## config.mk

```make
export PLATFORM = ihp-sg13g2
export DESIGN_NAME = lfsr_scrambler
export DESIGN_NICKNAME = d
export VERILOG_FILES = /design/src/rtl/scrambler_pkg.sv /design/src/rtl/lfsr_scrambler_lfsr_next.sv /design/src/rtl/lfsr_scrambler.sv
export SDC_FILE = /design/constraint.sdc
export NUM_CORES = 1
export LEC_CHECK = 0
export BUFFER_PORTS_ARGS = -buffer_cell sg13g2_buf_2
export CORE_AREA = 18 18 81 84
export CTS_CLUSTER_DIAMETER = 150
export DETAILED_ROUTE_END_ITERATION = 7
export DIE_AREA = 0 0 99 102
export PLACE_DENSITY = 0.7
export SETUP_SLACK_MARGIN = 0.3
export SLEW_MARGIN = 15
export SYNTH_ARGS = -nofsm -noshare
export SYNTH_HDL_FRONTEND = slang
export SYNTH_SLANG_ARGS = --single-unit
export TNS_END_PERCENT = 1
```

## constraint.sdc

```tcl
create_clock -name clk -period 1.4 [get_ports clk]
set_clock_uncertainty 0.1 [all_clocks]
set_input_delay 0.14 -clock clk [delete_from_list [all_inputs] [get_ports clk]]
set_output_delay 0.14 -clock clk [all_outputs]
set_load 0.1 [all_outputs]
```

## src/rtl/scrambler_pkg.sv

```systemverilog
// Shared constants and LFSR step function for the additive scrambler.
// Optional runtime seed load is enabled by defining LFSR_SEED_LOAD_EN.
package scrambler_pkg;

   localparam int         LFSR_MAX_W  = 32;
   localparam logic [6:0] PRBS7_POLY  = 7'h60;
   localparam logic [6:0] PRBS7_SEED  = 7'h7F;
   localparam logic [14:0] PRBS15_POLY = 15'h6000;
   localparam logic [14:0] PRBS15_SEED = 15'h7FFF;

   // Fibonacci step: feedback enters at bit 0 and is also the keystream bit.
   function automatic logic [LFSR_MAX_W-1:0] lfsr_step(
      input logic [LFSR_MAX_W-1:0] s,
      input logic [LFSR_MAX_W-1:0] poly,
      input int                    w
   );
      logic [LFSR_MAX_W-1:0] m;
      logic                  fb;
      m  = (w >= LFSR_MAX_W) ? '1 : ((32'd1 << w) - 32'd1);
      fb = ^(s & poly);
      return ((s << 1) | {{(LFSR_MAX_W-1){1'b0}}, fb}) & m;
   endfunction

endpackage

```

## src/rtl/lfsr_scrambler_lfsr_next.sv

```systemverilog
// Combinational N-step LFSR advance producing the per-beat keystream.
// Optional runtime seed load (in the top) is enabled by LFSR_SEED_LOAD_EN.
module lfsr_next
   import scrambler_pkg::*;
#(
   parameter int                LFSR_W = 7,
   parameter logic [LFSR_W-1:0] POLY   = PRBS7_POLY,
   parameter int                N      = 8
) (
   input  logic [LFSR_W-1:0] s_in,
   output logic [LFSR_W-1:0] s_out,
   output logic [N-1:0]      k
);

   logic [LFSR_W-1:0] w_v;

   always_comb begin
      w_v = s_in;
      k   = '0;
      for (int i = 0; i < N; i++) begin
         w_v  = LFSR_W'(lfsr_step(32'(w_v), 32'(POLY), LFSR_W));
         k[i] = w_v[0];
      end
      s_out = w_v;
   end

endmodule

```

## src/rtl/lfsr_scrambler.sv

```systemverilog
// Additive XOR scrambler with registered output and valid/ready on both sides.
// Define LFSR_SEED_LOAD_EN to add the seed_ld/seed_val runtime seed port.
module lfsr_scrambler
   import scrambler_pkg::*;
#(
   parameter int                DATA_W = 8,
   parameter int                LFSR_W = 7,
   parameter logic [LFSR_W-1:0] POLY   = PRBS7_POLY,
   parameter logic [LFSR_W-1:0] SEED   = PRBS7_SEED
) (
   input  logic              clk,
   input  logic              rst_n,
   input  logic              en,
   input  logic              sync,
   input  logic              in_valid,
   output logic              in_ready,
   input  logic [DATA_W-1:0] in_data,
`ifdef LFSR_SEED_LOAD_EN
   input  logic              seed_ld,
   input  logic [LFSR_W-1:0] seed_val,
`endif
   output logic              out_valid,
   input  logic              out_ready,
   output logic [DATA_W-1:0] out_data
);

   logic [LFSR_W-1:0] r_state;
   logic              r_valid;
   logic [DATA_W-1:0] r_data;

   logic              w_acc;
   logic [LFSR_W-1:0] w_start;
   logic [LFSR_W-1:0] w_adv;
   logic [LFSR_W-1:0] w_nxt;
   logic [LFSR_W-1:0] w_nxt_g;
   logic [DATA_W-1:0] w_k;

   assign in_ready  = !r_valid || out_ready;
   assign w_acc     = in_valid && in_ready;
   assign w_start   = sync ? SEED : r_state;
   assign w_nxt     = en ? w_adv : w_start;
   assign w_nxt_g   = (w_nxt == '0) ? SEED : w_nxt;
   assign out_valid = r_valid;
   assign out_data  = r_data;

   lfsr_next #(
      .LFSR_W (LFSR_W),
      .POLY   (POLY),
      .N      (DATA_W)
   ) u_next (
      .s_in  (w_start),
      .s_out (w_adv),
      .k     (w_k)
   );

   always_ff @(posedge clk or negedge rst_n) begin
      if (!rst_n) begin
         r_state <= SEED;
         r_valid <= 1'b0;
         r_data  <= '0;
      end else begin
         if (w_acc) begin
            r_data  <= in_data ^ (en ? w_k : '0);
            r_valid <= 1'b1;
            r_state <= w_nxt_g;
         end else if (out_ready) begin
            r_valid <= 1'b0;
         end
`ifdef LFSR_SEED_LOAD_EN
         // Runtime seed wins over the advance of a same-cycle beat.
         if (seed_ld) begin
            r_state <= (seed_val == '0) ? SEED : seed_val;
         end
`endif
      end
   end

endmodule
```

# After elaboration in Yosys (flattened, before gate mapping)
# Cells that the tools add are included.
totals:
  ramBits: 0
  reg_bits: 16
  memories: 0
  output_inout_bits: 10
  wordCells: 31
  latchBits: 0
  inputBits: 14
  romBits: 0
op_classes:
  eq_ne: 0
  multipliers: 0
  shifts: 0
  n_div: 0
  n_bitwise: 9
  n_reduce_logical: 13
  n_mux: 6
  n_addsub: 0
  magnitude_cmp: 0
op_table:
  columns: ["cell", "count"]
  rows:
  - ["$reduce_xor A32 Y1", 8]
  - ["$or A7 B1 Y7", 8]
  - ["$mux W7", 3]
  - ["$mux W8", 1]
  - ["$xor A8 B8 Y8", 1]
  - ["$logic_not A7 Y1", 1]
  - ["$mux W1", 2]
  - ["$reduce_bool A2 Y1", 1]
  - ["$logic_and A1 B1 Y1", 1]
  - ["$logic_not A1 Y1", 1]
  - ["$logic_or A1 B1 Y1", 1]

# Longest topological paths before layout
# Gate-level depths: netlist of the first run.
logic_depth:
  word_depth: 20
  ltp_mapped: 8
  ltp_nobuf: 6

# Hierarchy
# Synthesis of the first run repeated with hierarchy kept, for this count alone.
unflattened:
  hier_cells: 107
  hier_area_um2: 1692.8
modules_own_cells:
  columns: ["module", "seq_area_each_um2", "area_per_inst_um2", "cells_each", "n_inst"]
  rows:
  - ["lfsr_scrambler", 783.8, 1525.9, 92, 1]
  - ["lfsr_next", 0.0, 166.9, 15, 1]

# Least setup slack after synthesis of the first run
# No wires, ideal clock.
synth_timing:
  kind: "register to register"
  start: "register r_valid, in the netlist out_valid"
  end: "register r_data[1], in the netlist out_data[1]"
  path_slack_ns: -0.510
  t_required_ns: 1.172
  t_arrival_ns: 1.682
  path_stages_with_launch: 6
  synth_period_minus_slack_ns: 1.910
  setup_ns: 0.128
  n_path_buf: 1
  cell_sequence: "dfrbpq_1 -> nand2b_1 -> nand2_2 -> buf_1 -> nand2_1 -> o21ai_1"
synth_via:
  elab_chain_len: 3
synth_lines:
  columns: ["item", "line", "source"]
  rows:
  - ["start, declared", "lfsr_scrambler.sv:28", "logic r_valid;"]
  - ["start signal, assigned", "lfsr_scrambler.sv:59", "r_valid <= 1'b0;"]
  - ["start signal, assigned", "lfsr_scrambler.sv:64", "r_valid <= 1'b1;"]
  - ["start signal, assigned", "lfsr_scrambler.sv:67", "r_valid <= 1'b0;"]
  - ["$logic_not A1 Y1", "lfsr_scrambler.sv:38", "assign in_ready = !r_valid || out_ready;"]
  - ["$logic_or A1 B1 Y1", "lfsr_scrambler.sv:38", null]
  - ["net in_ready", "lfsr_scrambler.sv:16", "output logic in_ready,"]
  - ["$logic_and A1 B1 Y1", "lfsr_scrambler.sv:39", "assign w_acc = in_valid && in_ready;"]
  - ["end signal, assigned", "lfsr_scrambler.sv:63", "r_data <= in_data ^ (en ? w_k : '0);"]
  - ["end, declared", "lfsr_scrambler.sv:29", "logic [DATA_W-1:0] r_data;"]
# The timed path passes the listed nets, and every way through them passes these cells.
# A chain may end at the register's enable or synchronous reset.

# Worst setup path after layout of the first run
layout_timing:
  start: "register r_state[6]"
  end: "register r_state[6]"
layout_via:
  elab_chain_len: 14
  elab_cells_between_ends: 15
layout_lines:
  columns: ["item", "line", "source"]
  rows:
  - ["start, declared", "lfsr_scrambler.sv:27", "logic [LFSR_W-1:0] r_state;"]
  - ["start signal, assigned", "lfsr_scrambler.sv:65", "r_state <= w_nxt_g;"]
  - ["$mux W7 *", "lfsr_scrambler.sv:40", "assign w_start = sync ? SEED : r_state;"]
  - ["$reduce_xor A32 Y1", "scrambler_pkg.sv:20", "fb = ^(s & poly);"]
  - ["$or A7 B1 Y7 (6 in a row)", "scrambler_pkg.sv:21", "return ((s << 1) | {{(LFSR_MAX_W-1){1'b0}}, fb}) & m;"]
  - ["$or A7 B1 Y7 or $reduce_xor A32 Y1 (tied branches)", "scrambler_pkg.sv:21, scrambler_pkg.sv:20", null]
  - ["$reduce_xor A32 Y1 or $or A7 B1 Y7 (tied branches)", "scrambler_pkg.sv:20, scrambler_pkg.sv:21", null]
  - ["$or A7 B1 Y7", "scrambler_pkg.sv:21", null]
  - ["$mux W7 *", "lfsr_scrambler.sv:41", "assign w_nxt = en ? w_adv : w_start;"]
  - ["$logic_not A7 Y1", "lfsr_scrambler.sv:42", "assign w_nxt_g = (w_nxt == '0) ? SEED : w_nxt;"]
  - ["$mux W7 *", "lfsr_scrambler.sv:42", null]
# Every way passes the cells marked *; elsewhere a longest branch is shown, timed or not.

==> tab_implementation.tex, run 1 <==
\begin{tabular}{lr}
\hline
Metric & Value \\
\hline
\multicolumn{2}{l}{\textbf{Timing}} \\
\quad Hold Worst Slack & roughly 24 ps \\
\quad Final critical delay including setup and external delays & approximately 1300 ps \\
\quad Peak Freq & 791.2 MHz \\
\quad Finish-stage setup viols & 0 \\
\quad Pins over their fanout limit & 0 \\
\quad Worst slew margin & between 90\% and 100\% \\
\quad Worst Max-Slew Pin Slew & approximately 220 ps \\
\quad Setup repair after global routing missed its margin & yes \\
\quad Hold Vio Cnt, Final & 0 \\
\quad Share of the clock period used by the worst path after layout & roughly 90\% \\
\quad Pins over their slew limit & 0 \\
\multicolumn{2}{l}{\textbf{Setup path}} \\
\quad Slowest stage cell on the critical path & dfrbpq\_2 \\
\quad Critical path capture point type & flop \\
\quad Arrival time at the worst endpoint & between 1000 and 1500 ps \\
\quad Worst reg-to-reg path cell count & 7 \\
\quad Crit-path leading delay family & simple AND/OR/NAND/NOR gates \\
\quad CP Cell Sequence & xnor2\_1 -> or4\_1 -> nand3\_1 -> nand4\_1 -> buf\_1 -> a21oi\_2 -> o21ai\_1 \\
\quad Worst-path maximum fanout & 4 \\
\quad Number of buffers and inverters on the critical path & 1 \\
\quad Data required time of the critical path & about 1400 ps \\
\quad Kind of critical path & reg -> reg \\
\quad Endpoint of the lowest-slack register-to-register path & r\_state[6] \\
\quad Slowest Stage Delay on Critical Path & approximately 210 ps \\
\quad Reg2reg setup slack & $\sim$140 ps \\
\quad Type of origin of the critical path & flop \\
\quad Source of the worst register-to-register timing path & r\_state[6] \\
\multicolumn{2}{l}{\textbf{Final layout}} \\
\quad Core occupancy in the finished layout & between 50\% and 60\% \\
\quad Fraction of final layout cells sized beyond drive strength 1 & between 30\% and 40\% \\
\quad Final nets & 174 \\
\quad Filler cells & 230 \\
\quad Area growth from synthesis to layout & 20.77\% \\
\quad Antenna Diode Count & 0 \\
\multicolumn{2}{l}{\textbf{Min path}} \\
\quad Kind of path behind the tightest hold check & in -> reg \\
\quad Worst-case hold path end point & out\_valid \\
\quad Startpoint of the most critical hold path & in\_valid \\
\quad Worst Hold Depth & 2 \\
\multicolumn{2}{l}{\textbf{Global routing}} \\
\quad Maximum number of pins on one net before global-route repair & 9 \\
\quad Metal4 global-route usage & less than 1\% \\
\quad GR Overflow Total & 0 \\
\quad Initial antenna violation count & 0 \\
\quad Most heavily used metal layer in global routing & Metal2 \\
\quad Global routing Metal2 resource utilization & between 10\% and 20\% \\
\quad Global router's overall resource usage & 5.413\% \\
\quad Number of global-route vias before repair & slightly above 900 \\
\quad Global routing usage on Metal3 & about 8\% \\
\quad First-pass GRT wire length & a little under 6000 um \\
\multicolumn{2}{l}{\textbf{Clock tree}} \\
\quad CTS Buffer Depth & 2 \\
\quad Clock latency reported for the late side of the worst-skew pair & 190 ps \\
\quad Number of hold-repair buffers added at the cts stage & 0 \\
\quad Total CTS buffers & 5 \\
\quad TritonCTS clock tree & done \\
\quad Master cell of the clock root buffer & buf\_2 \\
\quad Clock-pin slew on the worst setup and hold paths & approximately 60 ps \\
\quad CTS H-tree lvls & 2 \\
\quad Clock sink total & 16 \\
\multicolumn{2}{l}{\textbf{Synth}} \\
\quad Area fraction in and, or, nand and nor cells after synthesis & around a fifth \\
\quad Syn Inst Count & between 100 and 150 \\
\quad Proportion of synthesized area in mux cells & 0\% \\
\quad Combinational family with the most area after synthesis & simple AND/OR/NAND/NOR gates \\
\quad Post-Syn Nets & 128 \\
\quad Unique masters post-synth & 27 \\
\quad Xor-xnor portion of the synthesized cell area & approximately an eighth \\
\quad Fraction of the yosys area taken by sequential cells & a little over two fifths \\
\quad Register bit count reported by yosys & 16 \\
\quad Synth Warn \# & 1 \\
\quad Post-synthesis cell area & between 1500 and 2000 sq um \\
\quad Synthesized area divided by synthesized cell count & 15.79 sq um \\
\quad Complex-gate fraction of the synthesized area & around 15\% \\
\quad Primary flip-flop cell chosen by synthesis mapping & dfrbpq\_1 \\
\multicolumn{2}{l}{\textbf{Drt}} \\
\quad Wire per inst & between 20 and 25 um \\
\quad Vias after detailed routing & between 900 and 1,000 \\
\quad DRT Pass-1 Iters & 4 \\
\quad DRC violations left & 0 \\
\quad Initial DRC count & 108 \\
\quad Number of nets with antenna violations after detailed routing & 0 \\
\quad Number of vias per cell & 6.012 \\
\quad Aggregate routed wire length & between 3000 and 4000 um \\
\multicolumn{2}{l}{\textbf{Floorplanning}} \\
\quad Total Die Area & between 10,000 and 15,000 sq um \\
\quad Rows & 17 \\
\quad Die Width & 99 um \\
\quad Die H & just over 100 um \\
\quad Number of tap cells added at floorplan & 0 \\
\quad Starting Density & approximately 45\% \\
\quad Total core area & 4010 sq um \\
\quad Number of primary I/O pins & 24 \\
\multicolumn{2}{l}{\textbf{Placed design}} \\
\quad Placer Congestion & 0.4581 \\
\quad Count of buffers inserted at the top-level ports & 23 \\
\quad Post-detail-place hpwl & between 2000 and 3000 um \\
\multicolumn{2}{l}{\textbf{Power}} \\
\quad Sequential group share of total power & a little over half \\
\quad NetSw & between 500 and 600 uW \\
\quad Power share of the combinational group & roughly a third \\
\quad Peak supply drop & 3091 uV \\
\quad Reported leakage power & between 0.1 and 0.15 uW \\
\quad Pint & a little over 1000 uW \\
\quad Clock group share of total power & a little over an eighth \\
\quad Sw frac & between 30\% and 40\% \\
\quad Power density over the cells & approximately 690 nW/um\^{}2 \\
\multicolumn{2}{l}{\textbf{Outcome}} \\
\quad Result of the run & finished, final reports clean \\
\multicolumn{2}{l}{\textbf{Flow run}} \\
\quad Number of violations of the max-capacitance limit & 0 \\
\hline
\end{tabular}
-- stage by stage --
stage	setup WS, ps	power (uW)	setup TNS [ps]	cell area, sq um	instances
6_report	136.2	1509	0	2174	161
5_1_grt	29.34	1584	0	2174	161
2_1_floorplan	-204.8	1163	-2431	1825	114
3_3_place_gp	119.3	1263	0	2009	143
4_1_cts	210.3	1509	0	2174	161
3_5_place_dp	86.17	1266	0	2009	143
-- how the worst max path moves through the flow --
| stage | slack (ps) | start | to | cells past startpoint |
|---|---|---|---|---|
| floorplan | -200 | out_valid | out_data[1] | 5 |
| global placement | 120 | r_state[0] | r_state[4] | 7 |
| detailed placement | 90 | en | r_state[0] | 9 |
| CTS | 210 | r_state[0] | r_state[6] | 7 |
| global route | 30 | r_state[6] | r_state[6] | 7 |
| finish | 140 | r_state[6] | r_state[6] | 7 |
-- layout by cell type (no fill, tap or decap) --
cell	count
nor2_2	1
nor2b_2	2
nor3_1	1
inv_1	7
nor3_2	1
a22oi_1	4
a21oi_2	1
nand4_1	1
nor2b_1	1
or2_1	1
and2_1	3
nand3_1	8
nand2_2	5
buf_2	29
inv_2	2
buf_1	23
xnor2_1	4
and3_1	2
and4_1	1
a21o_1	1
or4_1	1
nand2b_1	2
o21ai_1	17
dfrbpq_2	8
xor2_1	12
a21oi_1	5
dfrbpq_1	8
nand2_1	10
-- cell type report --
cell class / instances / area (sq um) / share of cell area (%)
multi-input combinational: 84 / 892.7 / 41.07
sequential: 16 / 798.3 / 36.73
timing repair buffer: 44 / 362.9 / 16.69
clock buffer: 8 / 67.13 / 3.088
inverter: 9 / 52.62 / 2.421
-- sequential cells by signal (all words and copies together), names as in the netlist --
name	cells
r_state	7
out_valid	1
out_data	8
-- cells in the mapped netlist (3+ instances only) --
library cell / number / area [sq um]
nand2_1: 12 / 87.09
o21ai_1: 17 / 154.2
xor2_1: 12 / 174.2
a21oi_1: 5 / 45.36
xnor2_1: 4 / 58.06
and2_1: 3 / 27.22
dfrbpq_1: 16 / 783.8
a22oi_1: 4 / 43.39
inv_1: 7 / 38.10
nand3_1: 8 / 72.58
nand2_2: 3 / 32.66
-- routing by layer --
layer / share of wire [%] / routed length, um / vias to the layer above
Metal5: 0 / 0 / -
Metal4: 5.7 / 204 / 0
Metal3: 42 / 1518 / 47
Metal2: 52 / 1876 / 433
Metal1: - / - / 488
-- cell families after synthesis --
group,after synthesis
AOI/OAI and AO/OA,28
buffers and inverters,14
and+or+nand+nor,40
xor gates and xnor gates,16
DFF,16
-- power groups by stage --
stage / sequential [uW] / combinational [uW] / clock (uW)
after floorplan: 949 / 214 / 0
after global placement: 796 / 467 / 0
after detailed placement: 799 / 467 / 0
after CTS: 791 / 509 / 209
after global routing: 802 / 551 / 231
final: 790 / 516 / 203
-- timing repair --
| item | CTS | global route |
|---|---|---|
| endpoints found under the setup margin | 8 | 9 |
| hold endpoints to repair | 0 | 0 |
| setup buffers | 10 | 0 |
| gates resized for setup | 10 | 0 |
| pin swaps | 6 | 2 |
(Power assumes the default switching activity.)
==> run 2, diff against run 1 <==
--- a/config.mk
+++ b/config.mk
@@ -12,7 +12,7 @@
 export DIE_AREA = 0 0 99 102
 export PLACE_DENSITY = 0.7
 export SETUP_SLACK_MARGIN = 0.3
-export SLEW_MARGIN = 15
+export SLEW_MARGIN = 30
 export SYNTH_ARGS = -nofsm -noshare
 export SYNTH_HDL_FRONTEND = slang
 export SYNTH_SLANG_ARGS = --single-unit
==> constraint.sdc (replaced) <==
create_clock -name clk -period 1.4 [get_ports clk]
set_clock_uncertainty 0.1 [all_clocks]
set_input_delay 0 -clock clk [delete_from_list [all_inputs] [get_ports clk]]
set_output_delay 0 -clock clk [all_outputs]
set_load 0.1 [all_outputs]
==> run 2 against run 1 <==
Compared with the run above:
- via count rose by 8.3%
- sequential power barely moved
- combinational power rose by 8.9%
- wire length rose by 14%
- sequential cell count did not move
- non-clock buffer count rose by 17
- clock-buffer cell count did not move
- clock power barely moved
- cell area rose by 11%
- global-route usage rose by 0.70 points
- total power rose by 2.9%
- die area did not move
- critical endpoint is now r_state[0]
- largest cell class unchanged
- highest routed layer is now Metal5
==> tab_implementation.tex, run 2 (synthesis results as in run 1) <==
\begin{tabular}{lr}
\hline
Metric & Value \\
\hline
\multicolumn{2}{l}{\textbf{Timing}} \\
\quad Hold Vio Cnt, Final & 0 (unchanged) \\
\quad Share of the clock period used by the worst path after layout & 91.09\% (+0.81 points) \\
\quad Hold Worst Slack & 35.63 ps (+11.34 ps) \\
\quad Final critical delay including setup and external delays & 1275 ps (+11.36 ps) \\
\quad Pins over their slew limit & 0 (unchanged) \\
\quad Post-route setup slack & 124.8 ps (-11.36 ps) \\
\quad Peak Freq & 784.2 MHz (-0.89\%) \\
\quad Worst slew margin & 91.03\% (-0.34 points) \\
\quad Pins over their fanout limit & 0 (unchanged) \\
\quad Worst Max-Slew Pin Slew & 224.9 ps (+8.468 ps) \\
\quad Setup repair after global routing missed its margin & yes \\
\quad Finish-stage setup viols & 0 (unchanged) \\
\multicolumn{2}{l}{\textbf{Final layout}} \\
\quad Antenna Diode Count & 0 (unchanged) \\
\quad Number of cells in the finished layout apart from fillers & 178 (+11\%) \\
\quad Filler cells & 226 (-1.7\%) \\
\quad Number of flip-flops in the largest register & 8 (unchanged) \\
\quad Final nets & 191 (+9.8\%) \\
\quad Area growth from synthesis to layout & 34.58\% \\
\quad Highest-count cells in the layout ignoring fill and taps & buf\_2 (34), buf\_1 (23), o21ai\_1 (17) \\
\quad Core occupancy in the finished layout & 60.41\% (+6.2 points) \\
\quad Commonest non-fill, non-tap cell in the layout & buf\_2 \\
\quad Fraction of final layout cells sized beyond drive strength 1 & 30.90\% (+0.46 points) \\
\multicolumn{2}{l}{\textbf{Min path}} \\
\quad Kind of path behind the tightest hold check & in -> reg \\
\multicolumn{2}{l}{\textbf{Global routing}} \\
\quad Metal4 global-route usage & 0.6582\% (+0.52 points) \\
\quad Most heavily used metal layer in global routing & Metal2 \\
\quad Global router's overall resource usage & 6.112\% (+0.70 points) \\
\quad Global routing usage on Metal3 & 8.584\% (+0.56 points) \\
\quad First-pass GRT wire length & 6717 um (+16\%) \\
\quad Global routing Metal2 resource utilization & 16.03\% (+1.9 points) \\
\quad Maximum number of pins on one net before global-route repair & 9 (unchanged) \\
\quad GR Overflow Total & 0 (unchanged) \\
\quad Number of global-route vias before repair & 1,043 (+12\%) \\
\quad Initial antenna violation count & 0 (unchanged) \\
\multicolumn{2}{l}{\textbf{Power}} \\
\quad Reported leakage power & 0.1145 uW (-8.8\%) \\
\quad Peak supply drop & 3238 uV (+4.8\%) \\
\quad Power density over the cells & 641.1 nW/um\^{}2 (-7.7\%) \\
\multicolumn{2}{l}{\textbf{Flow run}} \\
\quad Number of violations of the max-capacitance limit & 0 (unchanged) \\
\multicolumn{2}{l}{\textbf{Placed design}} \\
\quad Count of buffers inserted at the top-level ports & 23 (unchanged) \\
\quad Setup Slack @ Placement & 87.58 ps (+1.402 ps) \\
\quad Post-detail-place hpwl & 2719 um (+4.1\%) \\
\quad Number of placed cells counting well taps & 141 (-1.4\%) \\
\quad Placer Congestion & 0.4549 (-0.70\%) \\
\multicolumn{2}{l}{\textbf{Floorplanning}} \\
\quad Starting Density & 44.89\% (unchanged) \\
\quad Total Die Area & 10,100 sq um (unchanged) \\
\quad Number of tap cells added at floorplan & 0 (unchanged) \\
\quad Total core area & 4010 sq um (unchanged) \\
\quad Die H & 102 um (unchanged) \\
\quad Number of primary I/O pins & 24 (unchanged) \\
\quad Rows & 17 (unchanged) \\
\quad Die Width & 99 um (unchanged) \\
\multicolumn{2}{l}{\textbf{Setup path}} \\
\quad Kind of critical path & reg -> reg \\
\quad Reg2reg setup slack & 120 ps (about the same) \\
\quad Critical path capture point type & flop \\
\quad Type of origin of the critical path & flop \\
\quad Arrival time at the worst endpoint & 1250 ps (about the same) \\
\quad Data required time of the critical path & 1380 ps (about the same) \\
\quad Worst-path maximum fanout & 4 (unchanged) \\
\multicolumn{2}{l}{\textbf{Clock tree}} \\
\quad Total CTS buffers & 5 (unchanged) \\
\quad Master cell of the clock root buffer & buf\_2 \\
\quad Clock latency reported for the late side of the worst-skew pair & 190 ps (about the same) \\
\quad Clock-pin slew on the worst setup and hold paths & 50 ps (about the same) \\
\quad CTS Buffer Depth & 2 (unchanged) \\
\quad Clock sink total & 16 (unchanged) \\
\quad CTS H-tree lvls & 2 (unchanged) \\
\quad TritonCTS clock tree & done \\
\multicolumn{2}{l}{\textbf{Drt}} \\
\quad Number of nets with antenna violations after detailed routing & 0 (unchanged) \\
\quad DRT Pass-1 Iters & 4 (unchanged) \\
\quad Aggregate routed wire length & 4089 um (+14\%) \\
\quad Wire per inst & 22.97 um (+2.8\%) \\
\quad Number of vias per cell & 5.888 (-2.1\%) \\
\quad DRC violations left & 0 (unchanged) \\
\quad Initial DRC count & 94 (-13\%) \\
\quad Vias after detailed routing & 1,048 (+8.3\%) \\
\multicolumn{2}{l}{\textbf{Outcome}} \\
\quad Result of the run & finished, final reports clean \\
\hline
\end{tabular}
run 2: cell types whose count changed in the layout (fill, tap and decap cells not counted):
| cell | delta |
|---|---|
| dlygate4sd3_1 | +11 |
| buf_8 | +1 |
| buf_2 | +5 |
run 2: routing by layer:
metal | part of all wire [%] | routed length (um) | up-vias
Metal5 | 0.12 | 5 | -
Metal4 | 7.2 | 294 | 2
Metal3 | 39 | 1615 | 59
Metal2 | 53 | 2173 | 463
Metal1 | - | - | 524
run 2: per-stage QoR:
| stage | power, uW | TNS, ps | cell area, sq um |
|---|---|---|---|
| 4_1_cts | 1539 | 0 | 2395 |
| 2_1_floorplan | 1163 | -2431 | 1825 |
| 5_1_grt | 1625 | 0 | 2422 |
| 3_5_place_dp | 1262 | 0 | 1994 |
| 6_report | 1553 | 0 | 2422 |
| 3_3_place_gp | 1254 | 0 | 1994 |
run 2: where the power goes:
| group | switching [uW] | internal [uW] | total [uW] |
|---|---|---|---|
| clock | 109 | 94.6 | 203 |
| sequential | 47.3 | 740 | 787 |
| combinational | 361 | 201 | 562 |
| total | 517 | 1040 | 1550 |
run 2: timing repair:
action	in CTS	in global routing
pin swaps	5	1
setup endpoints to repair	7	8
hold endpoints to repair	11	0
hold buffers	11	0
setup buffers	15	3
resized for setup	13	2
run 2: area by class of cell:
| type | instances | area, sq um | share of cell area [%] |
|---|---|---|---|
| clock buffers | 8 | 67.13 | 2.772 |
| multi-input cells | 84 | 892.7 | 36.85 |
| inverters | 9 | 52.62 | 2.172 |
| flip-flops and latches | 16 | 798.3 | 32.96 |
| repair buffers | 61 | 611.5 | 25.24 |
run 2: worst paths after layout:
kind,from,end,cells past startpoint
max,r_state[0],r_state[0],11
min,en,r_state[5],5
max reg2reg,r_state[0],r_state[0],11
min reg2reg,out_data[5],out_data[5],2
max in group asynchronous,rst_n,r_state[1],3
min in group asynchronous,rst_n,r_state[4],2
run 2: critical path, stage by stage (launching register included):
cell and delay (ps):
dfrbpq_2 210, nor2b_2 120, or2_1 100, buf_1 80, buf_2 70, buf_2 80, buf_1 70, buf_1 60
buf_1 60, and3_1 120, a22oi_1 60, inv_1 40
==> run 3, diff against run 2 <==
--- a/config.mk
+++ b/config.mk
@@ -10,10 +10,11 @@
 export CTS_CLUSTER_DIAMETER = 150
 export DETAILED_ROUTE_END_ITERATION = 7
 export DIE_AREA = 0 0 99 102
-export PLACE_DENSITY = 0.7
+export PLACE_DENSITY = 0.69
 export SETUP_SLACK_MARGIN = 0.3
 export SLEW_MARGIN = 30
 export SYNTH_ARGS = -nofsm -noshare
 export SYNTH_HDL_FRONTEND = slang
+export SYNTH_HIERARCHICAL = 1
 export SYNTH_SLANG_ARGS = --single-unit
 export TNS_END_PERCENT = 1
==> constraint.sdc (replaced) <==
create_clock -name clk -period 1.05 [get_ports clk]
set_clock_uncertainty 0.1 [all_clocks]
set_input_delay 0 -clock clk [delete_from_list [all_inputs] [get_ports clk]]
set_output_delay 0 -clock clk [all_outputs]
set_load 0.1 [all_outputs]
==> run 3 against run 2 <==
Compared with the run above:
- total power up 33%
- synthesized cell count down 6.1%
- sequential share of layout area down 0.30 points
- the run now ends with hold timing, setup timing unresolved
- cell area down 0.67%
- core utilization down 0.41 points
- clock power up 32%
- non-clock buffer count up 8
- worst hold slack worse by 94 ps
- sequential power up 31%
- largest cell class unchanged
- via count down 15%
- global-route usage down 0.96 points
==> tab_implementation.tex, run 3 <==
\begin{tabular}{lr}
\hline
Metric & Value \\
\hline
\multicolumn{2}{l}{\textbf{Placed design}} \\
\quad Post-detail-place hpwl & 2689 um (-1.1\%) \\
\quad Setup Slack @ Placement & -455.6 ps (-543.2 ps) \\
\quad Count of buffers inserted at the top-level ports & 23 (unchanged) \\
\quad Placer Congestion & 0.4564 (+0.33\%) \\
\quad Number of placed cells counting well taps & 155 (+9.9\%) \\
\multicolumn{2}{l}{\textbf{Floorplanning}} \\
\quad Starting Density & 42.22\% (-2.7 points) \\
\quad Total Die Area & 10,100 sq um (unchanged) \\
\quad Number of primary I/O pins & 24 (unchanged) \\
\quad Die Width & 99 um (unchanged) \\
\quad Total core area & 4010 sq um (unchanged) \\
\quad Die H & 102 um (unchanged) \\
\quad Rows & 17 (unchanged) \\
\quad Number of tap cells added at floorplan & 0 (unchanged) \\
\multicolumn{2}{l}{\textbf{Clock tree}} \\
\quad Clock latency reported for the late side of the worst-skew pair & 190 ps (about the same) \\
\quad CTS H-tree lvls & 2 (unchanged) \\
\quad Master cell of the clock root buffer & buf\_2 \\
\quad Clock sink total & 16 (unchanged) \\
\quad Total CTS buffers & 5 (unchanged) \\
\quad Clock-pin slew on the worst setup and hold paths & 50 ps (about the same) \\
\quad Number of hold-repair buffers added at the cts stage & 9 (-2) \\
\quad TritonCTS clock tree & done \\
\quad CTS Buffer Depth & 2 (unchanged) \\
\multicolumn{2}{l}{\textbf{Synth}} \\
\quad Syn Inst Count & 107 (-6.1\%) \\
\quad Synth Warn \# & 4 (+3) \\
\quad Commonest cells in the synthesized netlist & nand2\_1 (24), dfrbpq\_1 (16), xor2\_1 (16) \\
\quad Unique masters post-synth & 21 (-22\%) \\
\quad Post-synthesis cell area & 1693 sq um (-5.9\%) \\
\quad Post-Syn Nets & 121 (-5.5\%) \\
\quad Top area cells in the synthesized netlist & dfrbpq\_1 (46\%), xor2\_1 (14\%), nand2\_1 (10\%) \\
\quad Primary flip-flop cell chosen by synthesis mapping & dfrbpq\_1 \\
\quad Area share of the largest cell type after synthesis & 46.30\% (+2.8 points) \\
\quad Register bit count reported by yosys & 16 (unchanged) \\
\quad Fraction of the yosys area taken by sequential cells & 46.30\% (+2.8 points) \\
\quad Synthesized area divided by synthesized cell count & 15.82 sq um (+0.21\%) \\
\quad Synth area leader & dfrbpq\_1 \\
\quad Most common cell in the netlist & nand2\_1 \\
\multicolumn{2}{l}{\textbf{Global routing}} \\
\quad Number of global-route vias before repair & 957 (-8.2\%) \\
\quad GR Overflow Total & 0 (unchanged) \\
\quad Maximum number of pins on one net before global-route repair & 9 (unchanged) \\
\quad Initial antenna violation count & 0 (unchanged) \\
\quad First-pass GRT wire length & 5529 um (-18\%) \\
\quad Global router's overall resource usage & 5.152\% (-0.96 points) \\
\multicolumn{2}{l}{\textbf{Drt}} \\
\quad Initial DRC count & 102 (+8.5\%) \\
\quad Metal3 layer wire length in the routed design & 1390 um (-14\%) \\
\quad Aggregate routed wire length & 3354 um (-18\%) \\
\quad Wire per inst & 19.39 um (-16\%) \\
\quad Metal4 WL & 132 um (-55\%) \\
\quad Routed length on Metal2 & 1831 um (-16\%) \\
\quad Number of nets with antenna violations after detailed routing & 0 (unchanged) \\
\quad DRC violations left & 0 (unchanged) \\
\quad DRT Pass-1 Iters & 4 (unchanged) \\
\quad Number of vias per cell & 5.179 (-12\%) \\
\quad Topmost layer with routed signal wires & Metal4 \\
\quad Vias after detailed routing & 896 (-15\%) \\
\multicolumn{2}{l}{\textbf{Final layout}} \\
\quad Highest-count cells in the layout ignoring fill and taps & buf\_1 (32), buf\_2 (26), nand2\_1 (21) \\
\quad Fraction of final layout cells sized beyond drive strength 1 & 26.01\% (-4.9 points) \\
\quad Core occupancy in the finished layout & 60.00\% (-0.41 points) \\
\quad Antenna Diode Count & 0 (unchanged) \\
\quad Commonest non-fill, non-tap cell in the layout & buf\_1 \\
\quad Filler cells & 214 (-5.3\%) \\
\quad Area growth from synthesis to layout & 42.12\% \\
\quad Number of cells in the finished layout apart from fillers & 173 (-2.8\%) \\
\quad Final nets & 186 (-2.6\%) \\
\quad Number of flip-flops in the largest register & 8 (unchanged) \\
\multicolumn{2}{l}{\textbf{Setup path}} \\
\quad Library cell appearing most often on the critical path & xor2\_1 \\
\quad Data required time of the critical path & 1030 ps (-350 ps) \\
\quad Number of buffers and inverters on the critical path & 2 (-5) \\
\quad Slowest stage cell on the critical path & dfrbpq\_1 \\
\quad Critical path capture point type & flop \\
\quad Crit-path leading delay family & compound AO/OA/AOI/OAI gates \\
\quad CP Cell Sequence & nor2b\_2 -> inv\_2 -> xor2\_1 -> xor2\_1 -> or3\_1 -> a221oi\_1 -> o21ai\_1 -> buf\_4 -> a21o\_1 \\
\quad Type of origin of the critical path & flop \\
\quad Arrival time at the worst endpoint & 1460 ps (+210 ps) \\
\quad Kind of critical path & reg -> reg \\
\quad Slowest Stage Delay on Critical Path & 190 ps (-20 ps) \\
\quad Worst-path maximum fanout & 5 (+1) \\
\multicolumn{2}{l}{\textbf{Timing}} \\
\quad Pins over their fanout limit & 0 (unchanged) \\
\quad Pins over their slew limit & 0 (unchanged) \\
\quad Post-route setup slack & -432.7 ps (-557.5 ps) \\
\quad Final critical delay including setup and external delays & 1483 ps (+207.5 ps) \\
\quad Setup repair after global routing missed its margin & yes \\
\quad Finish-stage setup viols & 11 (+11) \\
\quad Share of the clock period used by the worst path after layout & 141.2\% (+50 points) \\
\quad Worst slew margin & 90.77\% (-0.26 points) \\
\quad Peak Freq & 674.4 MHz (-14\%) \\
\quad Hold Worst Slack & -57.93 ps (-93.57 ps) \\
\quad Hold Vio Cnt, Final & 1 (+1) \\
\quad Worst Max-Slew Pin Slew & 231.4 ps (+6.443 ps) \\
\quad Setup\_tns & -3323 ps (-3323 ps) \\
\multicolumn{2}{l}{\textbf{Power}} \\
\quad Peak supply drop & 4499 uV (+39\%) \\
\quad Power density over the cells & 861.3 nW/um\^{}2 (+34\%) \\
\quad Reported leakage power & 0.1169 uW (+2.1\%) \\
\multicolumn{2}{l}{\textbf{Outcome}} \\
\quad Failing checks & hold timing, setup timing \\
\quad Result of the run & finished with violations \\
\multicolumn{2}{l}{\textbf{Flow run}} \\
\quad Number of violations of the max-capacitance limit & 0 (unchanged) \\
\multicolumn{2}{l}{\textbf{Min path}} \\
\quad Kind of path behind the tightest hold check & in -> reg \\
\hline
\end{tabular}
[run 3: cell count changes after synthesis, moves of 3 or more]
cell / change
nand2_1: +12
nand3_1: -8
o21ai_1: -8
buf_1: +7
a21o_1: +6
nor4_1: +6
a21oi_1: -5
inv_1: -5
xnor2_1: -4
xor2_1: +4
a22oi_1: -3
nand2_2: -3
or3_1: +3
[run 3: logic make-up (layout without fill, tap and decap cells)]
family                 Yosys count  after routing  share of synthesized area (%)
buffers and inverters           14             80                          6.324
AND/OR/NAND/NOR                 43             43                          22.08
flip-flops                      16             16                          46.30
XOR/XNOR                        16             16                          13.72
AO/OA/AOI/OAI                   18             18                          11.57
[run 3: area by class of cell]
class | count | area [sq um] | area share [%]
inverter | 3 | 19.96 | 0.8296
timing repair buffer | 69 | 711.2 | 29.56
clock buffer | 8 | 67.13 | 2.790
multi-input combinational | 77 | 821.9 | 34.16
sequential | 16 | 785.6 | 32.65
[run 3: path summary, 6_finish.rpt]
check                            start          end  slack, ps  cells after the start
setup / recovery            r_state[5]   r_state[5]       -430                      9
hold / removal               out_ready    out_valid        -60                      3
setup reg to reg            r_state[5]   r_state[5]       -430                      9
hold reg to reg            out_data[4]  out_data[4]        190                      2
max in group asynchronous        rst_n  out_data[0]        690                      2
min in group asynchronous        rst_n   r_state[3]        130                      2
[run 3: what timing repair did]
action                                  CTS  global route
endpoints found under the setup margin   16            23
hold endpoints to repair                  9             1
setup buffers                             1             0
gates resized for setup                   6            11
pin swaps                                 7             2
[run 3: per-layer routing]
layer,vias to the layer above,global-route usage [%]
Metal1,498,-
Metal2,377,12.98
Metal3,21,7.952
Metal4,0,0.1881
Metal5,-,0
[run 3: through the flow]
step / cell area, sq um / total power, uW
floorplan: 1702 / 1544
global placement: 2108 / 1733
detailed placement: 2108 / 1745
CTS: 2348 / 2045
global route: 2406 / 2175
finish: 2406 / 2072
[run 3: report_power, final]
| part | switching (uW) | internal [uW] |
|---|---|---|
| clock network | 141 | 126 |
| registers | 41.9 | 989 |
| logic | 464 | 310 |
[run 3: worst register-to-register path, delay by kind of cell (launching register included)]
kind | cells | stage delay, ps
buf+inv | 2 | 150
compound gates | 3 | 420
flops | 1 | 190
simple gates | 2 | 260
xor+xnor | 2 | 250
